File: src/rtl/pbchk_rx.sv
// Serial frame receiver: start, 4 data bits (MSB first), parity, stop.
// Reports data, parity/framing errors and a saturating error-frame count.
module pbchk_rx #(
   parameter bit ODD_PAR = 1'b0
) (
   input  logic       clk,
   input  logic       rst_n,
   input  logic       bit_en,
   input  logic       inp,
   output logic [3:0] out_data,
   output logic       out_valid,
   output logic       out_perr,
   output logic       out_ferr,
   output logic [7:0] err_cnt
);

   typedef enum logic [1:0] {
      IDLE = 2'd0,
      DATA = 2'd1,
      PAR  = 2'd2,
      STOP = 2'd3
   } state_t;

   state_t     state;
   logic [1:0] bit_cnt;
   logic [3:0] shift;
   logic       par_bit;

   // Frame fails when the XOR of data and parity differs from the selected sense.
   function automatic logic parity_err(input logic [3:0] d, input logic p);
      return ((^d) ^ p) != ODD_PAR;
   endfunction

   function automatic logic [7:0] sat_inc(input logic [7:0] c);
      return (c == 8'hFF) ? c : c + 8'd1;
   endfunction

   logic perr_now;
   logic ferr_now;

   always_comb begin
      perr_now = parity_err(shift, par_bit);
      ferr_now = ~inp;
   end

   always_ff @(posedge clk or negedge rst_n) begin
      if (!rst_n) begin
         state     <= IDLE;
         bit_cnt   <= 2'd0;
         shift     <= 4'h0;
         par_bit   <= 1'b0;
         out_data  <= 4'h0;
         out_valid <= 1'b0;
         out_perr  <= 1'b0;
         out_ferr  <= 1'b0;
         err_cnt   <= 8'h00;
      end else begin
         out_valid <= 1'b0;
         if (bit_en) begin
            case (state)
               IDLE: begin
                  bit_cnt <= 2'd0;
                  if (!inp) state <= DATA;
               end
               DATA: begin
                  // First data bit ends up in the MSB after four shifts.
                  shift   <= {shift[2:0], inp};
                  bit_cnt <= bit_cnt + 2'd1;
                  if (bit_cnt == 2'd3) state <= PAR;
               end
               PAR: begin
                  par_bit <= inp;
                  state   <= STOP;
               end
               STOP: begin
                  out_data  <= shift;
                  out_perr  <= perr_now;
                  out_ferr  <= ferr_now;
                  out_valid <= 1'b1;
                  if (perr_now || ferr_now) err_cnt <= sat_inc(err_cnt);
                  state <= IDLE;
               end
               default: state <= IDLE;
            endcase
         end
      end
   end

endmodule

File: config.mk
export PLATFORM = ihp-sg13g2
export DESIGN_NAME = pbchk_rx
export DESIGN_NICKNAME = d
export VERILOG_FILES = /design/src/rtl/pbchk_rx.sv
export SDC_FILE = /design/constraint.sdc
export NUM_CORES = 1
export LEC_CHECK = 0
export ABC_CLOCK_PERIOD_IN_PS = 3150
export BUFFER_PORTS_ARGS = -buffer_cell sg13g2_buf_2
export CELL_PAD_IN_SITES_DETAIL_PLACEMENT = 1
export CELL_PAD_IN_SITES_GLOBAL_PLACEMENT = 1
export CORE_UTILIZATION = 35
export CTS_CLUSTER_SIZE = 6
export DETAILED_ROUTE_END_ITERATION = 12
export PLACE_DENSITY_LB_ADDON = 0.1
export REMOVE_ABC_BUFFERS = 1
export SETUP_SLACK_MARGIN = 0.2
export SLEW_MARGIN = 10
export SYNTH_ARGS = -nofsm -noshare
export SYNTH_HDL_FRONTEND = slang
export SYNTH_SLANG_ARGS = --single-unit
File: constraint.sdc
create_clock -name clk -period 3.15 [get_ports clk]
set_input_delay 0.4725 -clock clk [delete_from_list [all_inputs] [get_ports clk]]
set_output_delay 0.4725 -clock clk [all_outputs]
set_load 0.01 [all_outputs]
# After elaboration in Yosys (flattened, before gate mapping)
# Index checks and enable logic that the tools add are counted.
# classes
eq_ne	7
add_sub_neg	2
bitwise	3
muxes	6
n_reduce_logical	10
# op_table
op	n
$add A8 B1 Y8 const B	1
$eq A8 B8 Y1 const B	1
$pmux W2 S4	1
$reduce_and A2 Y1	4
$eq A2 B2 Y1 const B	3
$mux W2	2
$ne A2 B2 Y1 const B	2
$pmux W2 S2	1
$reduce_and A4 Y1	1
$reduce_xor A4 Y1	1
$reduce_and A3 Y1	1
$add A2 B1 Y2 const B	1
$eq A2 B1 Y1 const B	1
$logic_not A2 Y1	1
$mux W1	2
$not A1 Y1	2
$reduce_bool A2 Y1	1
$logic_or A1 B1 Y1	1
$xor A1 B1 Y1	1
# totals
input_bits	4
reg_bits	24
out_inout_bits	15
elab_cells	37

# Logic depth before layout (Yosys ltp)
# Gate-level depths: netlist (run 1).
# logic_depth
ltp_word	4
depth_mapped	5
mapped_depth_nobuf	5

# Least setup slack after synthesis (run 1)
# No wires, ideal clock.
# synth_timing
path_kind	input-to-reg
from	input port inp
to	register err_cnt[5]
stages	5
t_arrival_ps	1002
slack_ps	2029
required_time_ps	3031
setup_time_ps	119
path_buffers	0
cell_sequence	inv_1 > or2_1 > mux2_2 > nand4_1 > mux2_1
# synth_between
elab_chain_len	3
# synth_rtl
element	line	source
start, declared	9	input logic inp,
$not A1 Y1	43	ferr_now = ~inp;
$logic_or A1 B1 Y1	80	if (perr_now || ferr_now) err_cnt <= sat_inc(err_cnt);
$reduce_and A4 Y1 (no source line)	n/a	
end signal, assigned	80	
end, declared	14	output logic [7:0] err_cnt
# No other way between the ends.
# A chain may end at the register's enable or synchronous reset.

# Worst setup path after layout (run 1)
# layout_timing
from	input port bit_en
to	register err_cnt[5]
# layout_between
elab_chain_len	1
# layout_rtl
element	line	source
start, declared	8	input logic bit_en,
$reduce_and A4 Y1 (no source line)	n/a	
# No other way between the ends.

==> results of run 1 <==
[synthesized netlist by cell type]
library cell  instances  share of area (%)
dfrbpq_1             24                 59
o21ai_1              10                4.6
mux2_1                9                8.2
nand2_1               9                3.3
nand2b_1              7                3.2
xnor2_1               7                5.1
nand4_1               6                3.3
inv_1                 4                1.1
nand3_1               4                1.8
mux2_2                3                3.0
and2_1                2               0.91
a21oi_1               1               0.46
a22oi_1               1               0.55
and3_1                1               0.64
and4_2                1               0.82
buf_4                 1               0.73
inv_8                 1               0.91
nand3b_1              1               0.64
nor2_1                1               0.37
or2_1                 1               0.46
xor2_1                1               0.73
[layer usage]
layer	share of wire [%]	GRT usage (%)	vias up
Metal5	0	0	-
Metal4	1.1	0	0
Metal3	48	6.57	6
Metal2	51	9.11	340
Metal1	-	-	403
[how the worst max path moves through the flow]
stage	startpoint	endpoint	cells after the start	slack [ns]
floorplan	bit_en	err_cnt[5]$_DFFE_PN0P_	4	1.84
global placement	bit_en	err_cnt[1]$_DFFE_PN0P_	6	1.75
detailed placement	bit_en	err_cnt[5]$_DFFE_PN0P_	6	1.74
CTS	bit_en	err_cnt[5]$_DFFE_PN0P_	6	1.95
global route	bit_en	err_cnt[1]$_DFFE_PN0P_	6	1.90
finish	bit_en	err_cnt[5]$_DFFE_PN0P_	6	1.95
[layout make-up]
class,count,area (sq um)
fill,365,3130
sequential,24,1180
multi-input combinational,65,757
timing repair buffer,23,200
clock buffer,5,72.6
inverter,5,39.9
[layout by cell type (no fill, tap or decap)]
cell and instances:
nand3_1 4, and3_1 1, nand3b_1 1, mux2_2 3
a21oi_1 1, inv_8 1, nand2b_1 7, xor2_1 1
or2_1 1, xnor2_1 7, dfrbpq_1 24, a22oi_1 1
buf_2 18, inv_1 4, nor2_1 1, nand2_1 9
and2_1 2, buf_4 5, o21ai_1 10, nand4_1 6
and4_2 1, mux2_1 9, buf_1 5
[report_power, final]
| group | internal, mW | total [mW] | switching [mW] |
|---|---|---|---|
| clock network | 0.0585 | 0.121 | 0.0623 |
| registers | 0.560 | 0.622 | 0.0622 |
| logic | 0.137 | 0.249 | 0.112 |
| total | 0.756 | 0.993 | 0.237 |
[cell families after synthesis]
logic type	after synthesis	synth area share (%)
and+or+nand+nor	33	15.4
xor gates and xnor gates	8	5.84
muxes	12	11.2
buffers and inverters	6	2.74
DFF	24	59.2
AOI/OAI and AO/OA	12	5.57
[critical path, cell delays in order]
cell     delay (ns)
buf_2          0.09
nand3_1        0.22
inv_8          0.04
buf_1          0.15
nand4_1        0.15
mux2_1         0.15
[registers in the layout, indices dropped and copies added (netlist names)]
register and count:
err_cnt 8, out_data 4, shift 4, bit_cnt 2
state 2, out_ferr 1, out_perr 1, out_valid 1
par_bit 1
==> results.ini, run 1 <==
[setup_path]
cp-end-kind = register
worstPathArrival_ns = 1.27
timing.rr.end = err_cnt[5]$_DFFE_PN0P_
r2r_slack_ns = 2.03
critPathMaxFanout = 8
crit_path_start_kind = primary input
r2r-start = state[1]$_DFFE_PN0P_
critPathRequiredTime_ns = 3.23
r2r_cells = 5
path_class = primary input to register

[clock_network]
cts_hold_buf = 0
cts_root_buffer = buf_4
clock-sinks = 24
h-tree-depth = 2
cts_tree = done
cts_resized = 0
cts_max_path_buffers = 2
clk_pin_slew_worst_paths_ns = 0.04
cts_setup_buffers = 0
cts_buffers = 5
clk_latency_ns = 0.19

[detailed_routing]
wl_metal3_mm = 1.44
via_count = 749
viasPerCell = 6.14
wl_metal2_mm = 1.53
routed_wl_mm = 3.00
dr.pass1.iters = 4
wl_per_cell_um = 24.6
drc = 0
metal4WireLength_um = 32
ant_nets = 0
drtIter0Drc = 59

[timing]
fmax_mhz = 835
hold_viol_final = 0
finalCritPeriodShare_pct = 38.0
rsz0062_at_grt = false
clock_skew_ns = 0.00112
slew_violations = 0
setup_violations = 0
worst_pin_slew_ns = 0.235
whs_ns = 0.286
tns_ns = 0
period_needed_ns = 1.20
drv_fanout = 0
layout_setup_ws_ns = 1.95
slew_headroom_pct = 90.6

[cells_and_area]
nets = 128
post-route-util_pct = 41.7
n_antenna_cell = 0
syn_to_final_growth_pct = 13.0
post-route-cell-area_sq_um = 2240
stdcell_count = 122
layout-drive-gt1-share_pct = 23.0

[yosys]
synth_cells = 95
synth_cell_type_count = 21
syn_area_per_cell_sq_um = 20.9
synth_seq_area_share_pct = 59.2
ys_warn_count = 1
synth-seq-cells = 24
synth_area_sq_um = 1990

[global_routing]
gr-usage-all-layers_pct = 3.84
grt_remaining_overflow = 0
grt_max_degree = 9
antenna_found_initial = 0
grt_pass1_vias = 833
grt_pass1_wl_mm = 5.00

[place]
port_buffers = 18
dp_cells = 117
gp_congestion = 0.449
dpl_worst_slack_ns = 1.74
dp_hpwl_mm = 2.29
placed_area_sq_um = 2170

[min_path]
whs_endpoint = out_ferr$_DFFE_PN0P_
hold_start = out_ferr$_DFFE_PN0P_
whs_path_depth = 2
hold_class = register to register

[floorplanning]
dieArea_sq_um = 12200
dieWidth_um = 110
core_sq_um = 5380
num_io_pins = 19
row_count = 19
start_util_pct = 36.9
taps = 0
dieHeight_um = 110

[pwr]
finalPower_uw = 993
total_leakage_power_nw = 197
power_density_nw_per_um2 = 442
irDropWorstVdd_mv = 1.94

[outcome]
outcome = complete, no violations

[flow_run]
cap_violations = 0

No activity file was read; power rests on OpenSTA's default activity.
==> run 2, diff against run 1 <==
--- a/config.mk
+++ b/config.mk
@@ -5,7 +5,8 @@
 export SDC_FILE = /design/constraint.sdc
 export NUM_CORES = 1
 export LEC_CHECK = 0
-export ABC_CLOCK_PERIOD_IN_PS = 3150
+export ABC_AREA = 1
+export ABC_CLOCK_PERIOD_IN_PS = 1240
 export BUFFER_PORTS_ARGS = -buffer_cell sg13g2_buf_2
 export CELL_PAD_IN_SITES_DETAIL_PLACEMENT = 1
 export CELL_PAD_IN_SITES_GLOBAL_PLACEMENT = 1
==> constraint.sdc (replaced) <==
create_clock -name clk -period 1.24 [get_ports clk]
set_input_delay 0.186 -clock clk [delete_from_list [all_inputs] [get_ports clk]]
set_output_delay 0.186 -clock clk [all_outputs]
set_load 0.01 [all_outputs]
==> run 2 against run 1 <==
Compared with the run above: via count is 26% higher; largest cell class unchanged; combinational power grew to 2.8 times the previous value; power grew to 2.6 times the previous value; critical path depth is 1 higher; critical endpoint is now err_cnt[4]$_DFFE_PN0P_; largest power group unchanged.
==> results.ini, run 2 <==
[detailed_routing]
drc = 0  ; unchanged
dr.pass1.iters = 4  ; unchanged
routed_wl_mm = 3.79  ; was 3.00 mm
ant_nets = 0  ; unchanged
via_count = 944  ; was 749
metal4WireLength_um = 42  ; was 32 um
drtIter0Drc = 35  ; was 59
top_layer_used = Metal4  ; unchanged
wl_metal2_mm = 2.00  ; was 1.53 mm
wl_metal3_mm = 1.75  ; was 1.44 mm
viasPerCell = 5.65  ; was 6.14
wl_per_cell_um = 22.7  ; was 24.6 um

[yosys]
synth-seq-cells = 24  ; unchanged
yosysTopAreaCellShare_pct = 57.0  ; was 59.2%
yosys-top-cells-count = nand2_1, dfrbpq_1, inv_1, o21ai_1  ; was dfrbpq_1, o21ai_1, mux2_1, nand2_1
syn_area_per_cell_sq_um = 16.2  ; was 20.9 sq um
synth_cell_type_count = 20  ; was 21
yosys-top-cells-area = dfrbpq_1, nand2_1, o21ai_1  ; was dfrbpq_1, mux2_1, xnor2_1
synth_cells = 127  ; was 95
synth_area_sq_um = 2060  ; was 1990 sq um
yosysMostFrequentCell = nand2_1  ; was dfrbpq_1
synth_top_cell_by_area = dfrbpq_1  ; unchanged
ys_warn_count = 1  ; unchanged
synth_seq_area_share_pct = 57.0  ; was 59.2%
synth_ff_type = dfrbpq_1  ; unchanged

[clock_network]
cts_tree = done  ; unchanged
cts_hold_buf = 0  ; unchanged
cts_buffers = 5  ; unchanged
clock-sinks = 24  ; unchanged
clk_latency_ns = 0.19  ; about the same
cts_max_path_buffers = 2  ; unchanged
cts_root_buffer = buf_4  ; unchanged
h-tree-depth = 2  ; unchanged
clk_pin_slew_worst_paths_ns = 0.05  ; was 0.04 ns

[global_routing]
grt_remaining_overflow = 0  ; unchanged
antenna_found_initial = 0  ; unchanged
grt_pass1_wl_mm = 6.26  ; was 5.00 mm
gr-usage-all-layers_pct = 4.58  ; was 3.84%
grt_pass1_vias = 1037  ; was 833
grt_max_degree = 9  ; unchanged

[place]
port_buffers = 18  ; unchanged
dp_hpwl_mm = 2.82  ; was 2.29 mm
dpl_worst_slack_ns = 0.134  ; was 1.74 ns
gp_congestion = 0.473  ; was 0.449

[timing]
setup_violations = 0  ; unchanged
whs_ns = 0.193  ; was 0.286 ns
fmax_mhz = 991
worst_pin_slew_ns = 0.243  ; was 0.235 ns
hold_viol_final = 0  ; unchanged
rsz0062_at_grt = true  ; was false
layout_setup_ws_ns = 0.231  ; was 1.95 ns
finalCritPeriodShare_pct = 81.4
slew_headroom_pct = 90.3  ; was 90.6%
slew_violations = 0  ; unchanged
clock_skew_ns = 0.00470  ; was 0.00112 ns
drv_fanout = 0  ; unchanged
period_needed_ns = 1.01

[setup_path]
worstPathArrival_ns = 1.09  ; was 1.27 ns
crit_path_start_kind = register  ; was primary input
path_class = register to register  ; was primary input to register
critPathRequiredTime_ns = 1.32  ; was 3.23 ns
critPathMaxFanout = 7  ; was 8
cp-end-kind = register  ; unchanged

[flow_run]
cap_violations = 0  ; unchanged

[pwr]
irDropWorstVdd_mv = 8.09  ; was 1.94 mV
total_leakage_power_nw = 183  ; was 197 nW
power_density_nw_per_um2 = 1020  ; was 442 nW/um^2

[floorplanning]
dieArea_sq_um = 12500  ; was 12200 sq um
core_sq_um = 5480  ; was 5380 sq um
row_count = 19  ; unchanged
num_io_pins = 19  ; unchanged
taps = 0  ; unchanged
dieWidth_um = 112  ; was 110 um
start_util_pct = 37.6  ; was 36.9%
dieHeight_um = 112  ; was 110 um

[cells_and_area]
n_antenna_cell = 0  ; unchanged
layout-drive-gt1-share_pct = 32.3  ; was 23.0%
regArea_sq_um = 1190  ; was 1180 sq um
layout_commonest_cell = nand2_1  ; was dfrbpq_1
reg_top3 = err_cnt (8), out_data (4), shift (4)  ; unchanged
fillers = 393  ; was 365
nets = 173  ; was 128
regMostFlops = err_cnt  ; unchanged
syn_to_final_growth_pct = 21.3  ; was 13.0%
final_cell_mix = nand2_1, buf_2, dfrbpq_1  ; was dfrbpq_1, buf_2, o21ai_1
multi_input_area_sq_um = 815  ; was 757 sq um
largest_reg_flops = 8  ; unchanged

[outcome]
outcome = complete, no violations  ; unchanged

[min_path]
hold_class = primary input to register  ; was register to register

run 2: cell types whose count changed in the layout (fill, tap and decap cells not counted), sizes merged, moves of 4 or more:
cell    delta
nor2       +5
nand2     +26
inv        +9
xnor2      -4
mux2      -12
buf       +15
a21oi      +6
nand2b     -5
run 2: layer usage:
| metal | vias up | global-route usage, % |
|---|---|---|
| Metal5 | - | 0 |
| Metal2 | 421 | 10.9 |
| Metal4 | 0 | 0 |
| Metal1 | 519 | - |
| Metal3 | 4 | 7.74 |
run 2: cell type report:
class                   instances  area share (%)
flip-flops and latches         24            47.5
multi-input cells              86            32.6
repair buffers                 38            13.4
inverters                      14            3.63
clock buffers                   5            2.90
run 2: critical path, cell delays in order, from the launching register on:
cell	delay (ns)
dfrbpq_2	0.20
nand3_1	0.13
nor3_2	0.14
nand4_1	0.14
nand3_1	0.10
buf_8	0.10
nand2_1	0.05
nand2_1	0.03
run 2: logic make-up (layout without fill, tap and decap cells):
family	Yosys count	after routing	synth area share [%]
and+or+nand+nor	62	62	24.9
DFF	24	24	57.0
AOI/OAI and AO/OA	18	18	8.10
xor gates and xnor gates	6	6	4.23
buffers and inverters	17	57	5.72
run 2: final timing paths:
kind                                        start                     end  slack [ns]  depth (start not counted)
min in group asynchronous                   rst_n  err_cnt[4]$_DFFE_PN0P_        0.24                          1
max reg2reg                err_cnt[1]$_DFFE_PN0P_  err_cnt[4]$_DFFE_PN0P_        0.23                          7
max in group asynchronous                   rst_n    shift[0]$_DFFE_PN0P_        0.69                          2
min reg2reg                bit_cnt[0]$_DFFE_PN0P_  bit_cnt[0]$_DFFE_PN0P_        0.30                          2
min                                        bit_en     par_bit$_DFFE_PN0P_        0.19                          3
max                        err_cnt[1]$_DFFE_PN0P_  err_cnt[4]$_DFFE_PN0P_        0.23                          7
run 2: what timing repair did:
item,4_1_cts,5_1_grt
pin swaps,2,9
endpoints found under the hold margin,0,0
setup buffers,3,5
resized for setup,4,22
setup endpoints to repair,12,12
run 2: power breakdown:
part           internal [mW]  switching, mW  total [mW]
Clock                  0.149          0.164       0.313
Sequential              1.43          0.114        1.54
Combinational          0.309          0.393       0.702
Total                   1.89          0.671        2.56
run 2: stage by stage:
step	TNS, ns	utilization (%)	area (sq um)	power (mW)	instances
after floorplan	-1.86	-	2030	1.91	124
after global placement	0	41.6	2280	2.17	154
after detailed placement	0	41.6	2280	2.18	154
after CTS	0	43.7	2400	2.52	162
after global routing	0	45.6	2500	2.73	167
final	0	45.6	2500	2.56	167
